### src/rtl/ped_xing_scheduler.sv
// Pedestrian crossing scheduler: latches A/B requests, arbitrates round-robin, holds the served road red and runs WALK/FLASH/CLEAR.
// Latency: a request reaches WAIT_RED two edges later; it waits for red indefinitely. Outputs decode from registered state only.
module ped_xing_scheduler #(
  parameter int         WALK_CYC  = 4,
  parameter int         FLASH_CYC = 2,
  parameter int         CLEAR_CYC = 1,
  parameter logic [1:0] RED       = 2'b10
) (
  input  logic       clk,
  input  logic       rst,
  input  logic       ped_req_a,
  input  logic       ped_req_b,
  input  logic [1:0] rA,
  input  logic [1:0] rB,
  output logic       hold_a,
  output logic       hold_b,
  output logic       pend_a,
  output logic       pend_b,
  output logic       walk_a,
  output logic       walk_b,
  output logic       flash_a,
  output logic       flash_b,
  output logic [7:0] timer_display,
  output logic       err_conflict
);

  localparam logic [2:0] S_IDLE     = 3'd0;
  localparam logic [2:0] S_WAIT_RED = 3'd1;
  localparam logic [2:0] S_WALK     = 3'd2;
  localparam logic [2:0] S_FLASH    = 3'd3;
  localparam logic [2:0] S_CLEAR    = 3'd4;

  localparam logic [7:0] WALK_LD  = 8'(WALK_CYC - 1);
  localparam logic [7:0] FLASH_LD = 8'(FLASH_CYC - 1);
  localparam logic [7:0] CLEAR_LD = 8'(CLEAR_CYC - 1);

  logic [2:0] state;
  logic [7:0] cnt;
  logic       sel;          // 0 = crossing A, 1 = crossing B
  logic       last_served;
  logic       sel_red;
  logic       enter_walk;

  assign sel_red    = sel ? (rB == RED) : (rA == RED);
  assign enter_walk = (state == S_WAIT_RED) && sel_red;

  always_ff @(posedge clk or negedge rst) begin
    if (!rst) begin
      state        <= S_IDLE;
      cnt          <= 8'd0;
      sel          <= 1'b0;
      last_served  <= 1'b1;
      pend_a       <= 1'b0;
      pend_b       <= 1'b0;
      err_conflict <= 1'b0;
    end else begin
      // Clearing on WALK entry wins over a same-edge request; WALK of x ignores x.
      if (enter_walk && !sel)
        pend_a <= 1'b0;
      else if (ped_req_a && !((state == S_WALK) && !sel))
        pend_a <= 1'b1;

      if (enter_walk && sel)
        pend_b <= 1'b0;
      else if (ped_req_b && !((state == S_WALK) && sel))
        pend_b <= 1'b1;

      case (state)
        S_IDLE: begin
          if (pend_a || pend_b) begin
            sel   <= (pend_a && pend_b) ? ~last_served : pend_b;
            state <= S_WAIT_RED;
          end
        end
        S_WAIT_RED: begin
          if (sel_red) begin
            state <= S_WALK;
            cnt   <= WALK_LD;
          end
        end
        S_WALK: begin
          if (!sel_red) begin
            err_conflict <= 1'b1;
            state        <= S_CLEAR;
            cnt          <= CLEAR_LD;
          end else if (cnt == 8'd0) begin
            state <= S_FLASH;
            cnt   <= FLASH_LD;
          end else begin
            cnt <= cnt - 8'd1;
          end
        end
        S_FLASH: begin
          if (!sel_red) begin
            err_conflict <= 1'b1;
            state        <= S_CLEAR;
            cnt          <= CLEAR_LD;
          end else if (cnt == 8'd0) begin
            state <= S_CLEAR;
            cnt   <= CLEAR_LD;
          end else begin
            cnt <= cnt - 8'd1;
          end
        end
        S_CLEAR: begin
          if (cnt == 8'd0) begin
            state       <= S_IDLE;
            last_served <= sel;
          end else begin
            cnt <= cnt - 8'd1;
          end
        end
        default: begin
          state <= S_IDLE;
          cnt   <= 8'd0;
        end
      endcase
    end
  end

  always_comb begin
    hold_a        = 1'b0;
    hold_b        = 1'b0;
    walk_a        = 1'b0;
    walk_b        = 1'b0;
    flash_a       = 1'b0;
    flash_b       = 1'b0;
    timer_display = 8'd0;
    if (state != S_IDLE) begin
      hold_a = !sel;
      hold_b = sel;
    end
    if (state == S_WALK) begin
      walk_a = !sel;
      walk_b = sel;
    end
    if (state == S_FLASH) begin
      flash_a = !sel;
      flash_b = sel;
    end
    if ((state == S_WALK) || (state == S_FLASH) || (state == S_CLEAR))
      timer_display = cnt + 8'd1;
  end

endmodule

### config.mk
export PLATFORM = asap7
export DESIGN_NAME = ped_xing_scheduler
export DESIGN_NICKNAME = d
export VERILOG_FILES = /design/src/rtl/ped_xing_scheduler.sv
export SDC_FILE = /design/constraint.sdc
export NUM_CORES = 1
export LEC_CHECK = 0
export BUFFER_PORTS_ARGS = -buffer_cell BUFx2_ASAP7_75t_R
export CAP_MARGIN = 30
export CORE_MARGIN = 2.5
export CORE_UTILIZATION = 45
export CORNER = TC
export CTS_CLUSTER_DIAMETER = 5
export DETAILED_ROUTE_END_ITERATION = 8
export GPL_TIMING_DRIVEN = 0
export MAX_ROUTING_LAYER = M5
export PLACE_DENSITY = 0.73
export SETUP_SLACK_MARGIN = 10.0
export SLEW_MARGIN = 10
export SYNTH_ARGS = -nofsm -noshare
export SYNTH_HDL_FRONTEND = slang
export SYNTH_SLANG_ARGS = --single-unit
### constraint.sdc
# times in ps, capacitances in fF
create_clock -name clk -period 335 [get_ports clk]
set_clock_uncertainty 15 [all_clocks]
set_input_delay 0 -clock clk [delete_from_list [all_inputs] [get_ports clk]]
set_output_delay 0 -clock clk [all_outputs]
set_load 2 [all_outputs]
======== After elaboration in Yosys (flattened, before gate mapping) ========
Index checks and enable logic that the tools add are counted.
storage, ports and cells
  register bits ........................... 16
  output and inout port bits .............. 17
  word-level logic and storage cells ...... 77
  input port bits ......................... 8
cells by class
  muxes and demuxes ....................... 28
  bitwise gates (word level) .............. 3
  equal/unequal tests ..................... 12
  add/subtract/negate cells ............... 2
  reductions and logical operators ........ 25
operator list
  kind                                                    count
  2-to-1 mux 8 bit                                        7
  case mux 8 bit (5 select lines)                         1
  2-to-1 mux 3 bit                                        7
  case mux 3 bit (5 select lines)                         1
  2-to-1 mux 1 bit                                        12
  adder 8 x 1 -> 8 bit (second input constant)            1
  logical AND 1 bit                                       8
  zero test 8 bit                                         1
  inequality test 2 bit (second input constant)           4
  subtractor 8 x 1 -> 8 bit (second input constant)       1
  == test 3 x 2 -> 1 bit (second input constant)          2
  AND reduction 2 bit                                     3
  AND reduction 5 bit                                     1
  == test 2 bit (second input constant)                   2
  nonzero test 2 bit                                      2
  == test 3 x 1 -> 1 bit (second input constant)          1
  == test 3 bit (second input constant)                   1
  zero test 1 bit                                         3
  zero test 3 bit                                         1
  logical OR 1 bit                                        3
  inequality test 3 x 2 -> 1 bit (second input constant)  1
  inequality test 3 bit (second input constant)           1
  NOT 1 bit                                               3
  AND reduction 3 bit                                     1
  2 further kinds                                         2

======== Longest topological paths before layout ========
Gate-level depths: netlist of run 1.
  depth in word-level cells ............... 6
  depth in mapped cells ................... 7
  gate-level depth less buffers ........... 5

======== Worst setup path after synthesis of run 1 ========
No wires, ideal clock.
  kind .................................... flip-flop to flip-flop
  start ................................... register sel
  end ..................................... register cnt[3]
  required time ........................... 301.2 ps
  stages on the path, launching flop included .. 8
  setup slack ............................. 35.2 ps
  arrival ................................. 266.0 ps
  period minus slack after synthesis ...... 299.8 ps
  library setup time ...................... 18.8 ps
  path buffers ............................ 2
  cells stage by stage .................... DFFASRHQNx1 -> INVx1 -> AO32x1 -> BUFx6f -> OA222x2 -> BUFx12f -> AND2x4 -> OA21x2
between the ends
  longest elaborated chain between the ends .. 3
  elaborated cells on any way between the ends .. 6
  classes of those cells .................. eq/ne: 1; mux: 4; reduce/logical: 1
ends and longest elaborated chain
  item                                                                    line  RTL
  start, declared                                                         39    logic sel;
  start signal, assigned                                                  71    sel <= (pend_a && pend_b) ? ~last_served : pend_b;
  2-to-1 mux 1 bit *                                                      44    assign sel_red = sel ? (rB == RED) : (rA == RED);
  2-to-1 mux 8 bit (tied with other cells)                                94    if (!sel_red) begin
  case mux 8 bit (5 select lines) or AND reduction 3 bit (tied branches)  --
  end signal, assigned                                                    90    cnt <= cnt - 8'd1;
  end signal, assigned                                                    102   cnt <= cnt - 8'd1;
  end signal, assigned                                                    110   cnt <= cnt - 8'd1;
  end, declared                                                           38    logic [7:0] cnt;
Mark *: on every way between the ends. The rest lies on a longest branch, timed or not.
A chain may end at the register's enable or synchronous reset.

======== Worst setup path in the final report of run 1 ========
  start ................................... register cnt[0]
  end ..................................... output timer_display[7]
between the ends
  longest elaborated chain between the ends .. 2
ends and longest elaborated chain
  item                  line  RTL
  adder 8 x 1 -> 8 bit  142   timer_display = cnt + 8'd1;
  2-to-1 mux 8 bit      141   if ((state == S_WALK) || (state == S_FLASH) || (state == S_CLEAR))
  end, declared         23    output logic [7:0] timer_display,
No other way between the ends.

==> metrics.txt, run 1 <==
first-pass GRT wire length 690 um; DR WL/cell 1.66 um; Tot GR Track Use 0.0506; register-to-register setup slack 24 ps; Synth area leader DFFASRHQNx1; Max-cap violations 0; largest cells by area after synthesis DFFASRHQNx1, AND3x1, AND2x2; 1st-iter DRT viols 48; CP endpoint kind primary output; Peak supply drop 0.00618 V; pin count of the biggest net entering global routing 17; vias in the first global route 1443; P&R area growth vs syn 31.6%; pwr dens 19900 mW/mm2; Clk Latency, worst-skew pair 45 ps; Post-Synthesis Cells 152; clock root buffer BUFx2; Post-synth ARST share 1.00; Site Rows 23; Residual DRC 0; Worst Path Max Fanout 2; Slowest cell on crit path DFFASRHQNx1; Final Hold Fails 0; Max-slew headroom 0.774; Core ar. 40.2 um2; via count 1607; Hold Path Class in -> reg; ratio of cells with drive above 1 in the final layout 0.465; setup TNS 0 ps; chip height 11.5 um; Die Wd 11.5 um; PortBufs 24; Starting Density 0.476; critical setup path kind reg -> out; Yosys reg bits 16; CP Cell Sequence BUFx6f, OR4x1, OR3x1, OR2x2, XNOR2x1, AND2x2, BUFx3; Setup Viol. Count Final 0; Design Power 0.502 mW; NumNets Final 226; Reg2Reg Capture Point cnt[3]$_DFFE_PN0P_; CTS tree built; routed vias/inst 6.11; worst path arrival time 303 ps; data required time at the worst endpoint 320 ps; Diodes inserted 0; reg2reg start cnt[2]$_DFFE_PN0P_; depth of the CTS H-tree 1; R2R cell count 8; library cells used by synthesis 33; max incr delay on CP 71 ps; setup slack after layout 16.8 ps; YS warnings 1; synthesized area 19.1 um2; Post-DRT Antenna Nets 0; die area 133 um2; Tmin final 318 ps; Fmax 3140 MHz; Seq/Total Area, Yosys 0.317; DP HPWL 329 um; worst slew pin tran 72.2 ps; CTS buffer count 3; final slew viol count 0; top-area cell type share of the netlist area 0.317; CTS max path bufs 2; Setup WS pre-CTS 19.1 ps; synthesized area per cell 0.126 um2; clk slew on worst S/H paths 31 ps; worst hold start rA[1]; CP delay by family, top simple AND/OR/NAND/NOR gates; Worst Hold Path EP pend_a$_DFFE_PN0P_; unrepaired setup endpoints after global routing false; status finished clean; CP Buf/Inv Count 2; final core utilization 0.626; Lkg Pwr 21.3 nW; Initial DRT Pass Iterations 2; Final GP Congestion 0.531; Post-synth top flop DFFASRHQNx1; Min-Delay Path Depth 5; crit path launch type register; Crit path depth 7; clock sink total 16; Total Routed Length 436 um; Fin Hold WS 4.63 ps; fin crit share 0.950; overflow left after global routing 0; Boundary Pins 25
==> worst min-delay path, delay by kind of cell <==
family                 cells  cell delay (ps)
buffers and inverters      2               31
and+or+nand+nor            3               51
==> timing repair <==
action,in CTS,in global routing
gates resized for setup,1,2
hold buffers,12,0
pin swaps,2,3
setup buffers,4,6
endpoints found under the hold margin,18,0
gates cloned,0,0
setup endpoints to repair,2,9
==> cells in the final DEF (no fill, tap or decap), drive strengths merged, types with 3 or more instances in the layout <==
cell	netlist	final
NAND2	9	9
AND3	20	20
AND4	3	3
INV	17	17
AO21	9	9
AO32	4	4
AOI21	4	4
NOR2	4	4
OR3	9	9
OR2	5	5
OAI21	3	3
BUF	10	60
DFFASRHQN	16	16
AND2	17	17
TIEHI	1	16
OA21	11	11
==> state kept, by name, indices dropped and copies added, names as in the netlist <==
| signal | cells |
|---|---|
| err_conflict | 1 |
| sel | 1 |
| cnt | 8 |
| pend_a | 1 |
| last_served | 1 |
| state | 3 |
| pend_b | 1 |
==> cell type report <==
class	count	area [um2]
fill	246	15.0
clock buffer	4	0.394
inverter	17	0.744
multi-input combinational	108	11.1
sequential	16	6.07
tie	16	0.700
buffer	10	1.24
tap	46	1.34
timing repair buffer	46	3.57
==> routing by layer <==
metal	track usage	wire length, um	vias up	share of wire
M5	0.00728	12	0	0.028
M7	-	0	-	0
M1	-	-	629	-
M2	0.0820	148	869	0.34
M4	0.0178	48	17	0.11
M3	0.0800	227	92	0.52
M6	-	0	0	0
==> cell usage after synthesis (all sizes together) (3+ instances only) <==
master and number:
OAI21 3, AOI21 4, NAND2 9, NOR2 4
AO21 9, OR3 9, INV 17, DFFASRHQN 16
OR2 5, AND3 20, BUF 10, OA21 11
AO32 4, AND2 17, AND4 3
==> metrics by stage <==
stage | cell area [um2] | instances
after floorplan | 19.8 | 167
after global placement | 22.9 | 237
after detailed placement | 22.9 | 237
after CTS | 24.5 | 257
after global routing | 25.2 | 263
final | 25.2 | 263
==> power breakdown <==
group	total (mW)	switching (mW)	internal (mW)	leakage, nW
Sequential	0.0908	0.0131	0.0776	2.70
Combinational	0.373	0.183	0.190	18.2
Clock	0.0381	0.0189	0.0192	0.443
==> cell families after synthesis <==
family / count (synthesis) / synth area share
other: 1 / 0.00228
AOI/OAI and AO/OA: 37 / 0.218
and+or+nand+nor: 69 / 0.343
DFF: 16 / 0.317
buffers and inverters: 27 / 0.102
xor gates and xnor gates: 2 / 0.0175
==> how the worst max path moves through the flow <==
stage / from / to
6_report: cnt[0]$_DFFE_PN0P_ / timer_display[7]
3_5_place_dp: sel$_DFFE_PN0P_ / cnt[3]$_DFFE_PN0P_
5_1_grt: cnt[0]$_DFFE_PN0P_ / timer_display[7]
3_3_place_gp: sel$_DFFE_PN0P_ / cnt[3]$_DFFE_PN0P_
2_1_floorplan: sel$_DFFE_PN0P_ / cnt[3]$_DFFE_PN0P_
4_1_cts: cnt[0]$_DFFE_PN0P_ / timer_display[7]
No activity file was read; power rests on OpenSTA's default activity.
==> run 2: changes to the inputs <==
REMOVE_ABC_BUFFERS = 1   (was unset)
==> run 2 against run 1 <==
Compared with the run above: final cell count shrank 2.7%; combinational power fell by 6.4%; maximum frequency grew 1.5%; global-route usage increased by 0.092 points; critical path type is now reg -> reg.
==> metrics.txt, run 2 (synthesis gave the netlist of run 1 again) <==
status finished clean; DP HPWL 312 um (-5.1%); Die Wd 11.5 um (unchanged); CP endpoint kind register; max incr delay on CP 88 ps (+17 ps); clk slew on worst S/H paths 28 ps (-3 ps); routed length on M4 40 um (-17%); Post-DRT Antenna Nets 0 (unchanged); CP delay by family, top flip-flops; Site Rows 23 (unchanged); Slowest cell on crit path DFFASRHQNx1; die area 133 um2 (unchanged); Boundary Pins 25 (unchanged); Tmin final 314 ps (-4.65 ps); post-route non-filler standard cell count 256 (-2.7%); data required time at the worst endpoint 348 ps (+28 ps); most frequent cells in the layout BUFx2, AND3x1, INVx1; clock root buffer BUFx2; M2 wire length 152 um (+2.7%); largest registers cnt x8, state x3; Fmax 3190 MHz (+1.5%); dpl cell area 21.7 um2 (-5.3%); CP Buf/Inv Count 2 (unchanged); Max-cap violations 0 (unchanged); first-pass GRT wire length 700 um (+1.4%); clock sink total 16 (unchanged); worst path arrival time 326 ps (+23 ps); register-to-register setup slack 21 ps (-3 ps); Total Routed Length 438 um (+0.46%); overflow left after global routing 0 (unchanged); Diodes inserted 0 (unchanged); unrepaired setup endpoints after global routing false; Clk Latency, worst-skew pair 44 ps (about the same); Largest Register cnt; ratio of cells with drive above 1 in the final layout 0.452 (-0.0131); Peak supply drop 0.00531 V (-14%); chip height 11.5 um (unchanged); Tot GR Track Use 0.0515 (+0.000921); fin crit share 0.936 (-0.0139); Setup Viol. Count Final 0 (unchanged); CTS tree built; setup slack after layout 21.4 ps (+4.65 ps); Residual DRC 0 (unchanged); Hold Path Class in -> async; wire length on M3 229 um (+0.88%); P&R area growth vs syn 26.2%; vias in the first global route 1465 (+1.5%); Lkg Pwr 19.1 nW (-10%); 1st-iter DRT viols 22 (-54%); via count 1574 (-2.1%); CP Cell Sequence INVx1, OR3x1, OA222x2, BUFx3, AOI21x1, OA21x2; critical setup path kind reg -> reg; Starting Density 0.476 (unchanged); worst slew pin tran 76.8 ps (+4.65 ps); Final Hold Fails 0 (unchanged); Worst Path Max Fanout 9 (+7); DR WL/cell 1.71 um (+3.2%); Placed Cells 227 (-4.2%); pwr dens 19700 mW/mm2 (-1.2%); most common cell after layout, fill and taps aside BUFx2; depth of the CTS H-tree 1 (unchanged); max reg flops 8 (unchanged); routed vias/inst 6.15 (+0.62%); pin count of the biggest net entering global routing 17 (unchanged); final instance area 24.2 um2 (-4.1%); Initial DRT Pass Iterations 2 (unchanged); PortBufs 24 (unchanged); Setup WS pre-CTS -7.35 ps (-26.4 ps); NumNets Final 220 (-2.7%); final slew viol count 0 (unchanged); CTS max path bufs 2 (unchanged); Max-slew headroom 0.760 (-0.0145); CTS buffer count 3 (unchanged); Core ar. 40.2 um2 (unchanged); Final GP Congestion 0.540 (+1.8%); Design Power 0.476 mW (-5.2%); crit path launch type register
run 2: cell count changes in the layout (fill, tap and decap cells not counted):
cell	change
BUFx8	-1
AO32x2	+1
BUFx6f	-4
AO32x1	-1
BUFx2	-2
AND2x2	+1
AND2x4	-1
BUFx12f	-1
OA222x2	+1
run 2: power breakdown:
group	switching, mW	internal, mW
Sequential	0.0223	0.0777
Combinational	0.172	0.177
Clock	0.0175	0.00935
run 2: final cells by class:
type	count	area (um2)
tie	16	0.700
inverter	17	0.744
timing repair buffer	49	3.82
clock buffer	3	0.219
tap	46	1.34
fill	222	16.1
multi-input combinational	109	11.3
sequential	16	6.07
run 2: final timing paths:
check	start	end	depth (start not counted)
max in group asynchronous	rst	last_served$_DFFE_PN1P_	5
max	state[2]$_DFFE_PN0P_	cnt[5]$_DFFE_PN0P_	6
min reg2reg	err_conflict$_DFFE_PN0P_	err_conflict$_DFFE_PN0P_	2
min in group clk	rA[1]	pend_a$_DFFE_PN0P_	5
min	rst	err_conflict$_DFFE_PN0P_	5
max reg2reg	state[2]$_DFFE_PN0P_	cnt[5]$_DFFE_PN0P_	6
run 2: routing by layer:
layer	vias up	track usage	part of all wire
M2	843	0.0768	0.35
M4	19	0.0149	0.091
M7	-	-	0
M3	91	0.0870	0.52
M1	621	-	-
M5	0	0.0112	0.039
M6	0	-	0
run 2: timing repair:
item / in CTS / in global routing
setup buffers: 11 / 2
endpoints found under the setup margin: 10 / 6
gates cloned: 1 / 0
pin swaps: 1 / 0
hold endpoints to repair: 18 / 0
gates resized for setup: 0 / 1
hold buffers: 12 / 0
run 2: worst register-to-register path, stage delays in order (launching register included):
cell and delay (ps):
DFFASRHQNx1 88, INVx1 38, OR3x1 45, OA222x2 48, BUFx3 27, AOI21x1 11, OA21x2 25
run 2: per-stage QoR:
step / hold WS [ps] / setup TNS, ps / utilization
after global routing: 7.06 / 0 / 0.600
after CTS: 4.65 / 0 / 0.596
final: 5.66 / 0 / 0.600
after detailed placement: -3.06 / -13.2 / 0.539
after global placement: -3.81 / -1.27 / 0.539
after floorplan: -41.7 / 0 / -
==> run 3: changes to the inputs <==
PLACE_DENSITY = 0.75   (was 0.73)
clock period = 380 ps   (was 335 ps; I/O delays follow)
==> run 3 against run 2 <==
Compared with the run above: die area is the same; via count shrank 6.4%; maximum frequency shrank 9.6%; combinational power shrank 23%; final cell count shrank 3.9%; critical path depth shrank 1; sequential power is essentially flat; register-to-register slack gained 12 ps; count of clock-buffer cells in the layout is the same; hold slack gained 0.36 ps; sequential cell count is the same; global-route usage shrank 0.35 points; highest routed layer unchanged.
==> metrics.txt, run 3 (synthesis gave the netlist of run 1 again) <==
status finished clean; vias in the first global route 1359 (-7.2%); chip height 11.5 um (unchanged); critical setup path kind reg -> reg; Site Rows 23 (unchanged); CTS resizes 0 (unchanged); Final Hold Fails 0 (unchanged); data required time at the worst endpoint 393 ps (+45 ps); NumNets Final 210 (-4.5%); worst slew pin tran 76.3 ps (-0.535 ps); P&R area growth vs syn 21.1%; Setup Viol. Count Final 0 (unchanged); most frequent cells in the layout BUFx2, AND3x1, INVx1; die area 133 um2 (unchanged); DR WL/cell 1.62 um (-5.4%); Setup WS pre-CTS 38.7 ps (+46.0 ps); crit path launch type register; Lkg Pwr 17.7 nW (-7.4%); Tot GR Track Use 0.0480 (-0.00353); routed vias/inst 5.99 (-2.5%); overflow left after global routing 0 (unchanged); PortBufs 24 (unchanged); DP HPWL 312 um (about the same); final core utilization 0.576 (-0.0243); unrepaired setup endpoints after global routing false; Hold Path Class in -> reg; Initial DRT Pass Iterations 3 (+1); CTS buffer count 3 (unchanged); Post-DRT Antenna Nets 0 (unchanged); CP endpoint kind register; Starting Density 0.476 (unchanged); via count 1474 (-6.4%); Die Wd 11.5 um (unchanged); pwr dens 16900 mW/mm2 (-14%); final slew viol count 0 (unchanged); CTS tree built; fin crit share 0.913 (-0.0232); Peak supply drop 0.00526 V (-0.96%); setup TNS 0 ps (unchanged); clock sink total 16 (unchanged); max reg flops 8 (unchanged); Tmin final 347 ps (+33.3 ps); first-pass GRT wire length 653 um (-6.7%); Core ar. 40.2 um2 (unchanged); Max-cap violations 0 (unchanged); Residual DRC 0 (unchanged); Fmax 2880 MHz (-9.6%); largest registers cnt x8, state x3; CTS max path bufs 2 (unchanged); most common cell after layout, fill and taps aside BUFx2; ratio of cells with drive above 1 in the final layout 0.420 (-0.0324); Boundary Pins 25 (unchanged); Total Routed Length 398 um (-9.1%); setup slack after layout 33.1 ps (+11.7 ps); Max-slew headroom 0.762 (+0.00167); Clk Latency, worst-skew pair 43 ps (about the same); Final GP Congestion 0.536 (-0.78%); depth of the CTS H-tree 1 (unchanged); Fillers 242 (+9.0%); worst path arrival time 360 ps (+33 ps); Diodes inserted 0 (unchanged); 1st-iter DRT viols 24 (+9.1%); Worst Path Max Fanout 13 (+4); Largest Register cnt; clk slew on worst S/H paths 28 ps (about the same); pin count of the biggest net entering global routing 17 (unchanged); clock root buffer BUFx2
## run 3: layout make-up
type | count | area (um2) | share of cell area
Tap cell | 46 | 1.34 | 0.0579
Sequential cell | 16 | 6.07 | 0.262
Tie cell | 16 | 0.700 | 0.0302
Multi-Input combinational cell | 108 | 11.1 | 0.478
Timing Repair Buffer | 40 | 3.03 | 0.131
Inverter | 17 | 0.744 | 0.0321
Clock buffer | 3 | 0.219 | 0.00943
## run 3: timing repair
action | CTS | global route
endpoints found under the setup margin | 0 | 1
setup buffers | 0 | 4
hold buffers | 12 | 0
endpoints found under the hold margin | 18 | 0
## run 3: worst paths after layout
kind,from,end,slack (ps),cells past startpoint
worst max register to register,sel$_DFFE_PN0P_,cnt[5]$_DFFE_PN0P_,33,5
min in group asynchronous,rst,state[1]$_DFFE_PN0P_,6,5
worst min-delay path,rA[1],pend_a$_DFFE_PN0P_,6,5
worst max-delay path,sel$_DFFE_PN0P_,cnt[5]$_DFFE_PN0P_,33,5
max in group asynchronous,rst,last_served$_DFFE_PN1P_,298,5
worst min register to register,err_conflict$_DFFE_PN0P_,err_conflict$_DFFE_PN0P_,51,2
## run 3: layer usage
metal  track usage  routed length [um]
M7               -                   0
M6               -                   0
M5         0.00758                   9
M4          0.0220                  49
M3          0.0751                 203
M2          0.0738                 136
## run 3: per-stage QoR
step | hold slack, ps | instances | area (um2) | total power [mW]
2_1_floorplan | -41.7 | 157 | 18.6 | 0.315
3_3_place_gp | -3.56 | 227 | 21.7 | 0.351
3_5_place_dp | -3.29 | 227 | 21.7 | 0.356
4_1_cts | 4.38 | 242 | 22.8 | 0.383
5_1_grt | 6.89 | 246 | 23.2 | 0.409
6_report | 6.02 | 246 | 23.2 | 0.391
## run 3: report_power, final
| group | switching [mW] | internal, mW |
|---|---|---|
| combinational | 0.133 | 0.137 |
| sequential | 0.0291 | 0.0686 |
| clock | 0.0152 | 0.00824 |
| total | 0.177 | 0.214 |
## run 3: critical path: stages, from the launching register on
cell	delay [ps]
DFFASRHQNx1	88
INVx1	36
AO32x1	61
OA222x2	71
AND3x1	34
OA21x2	21
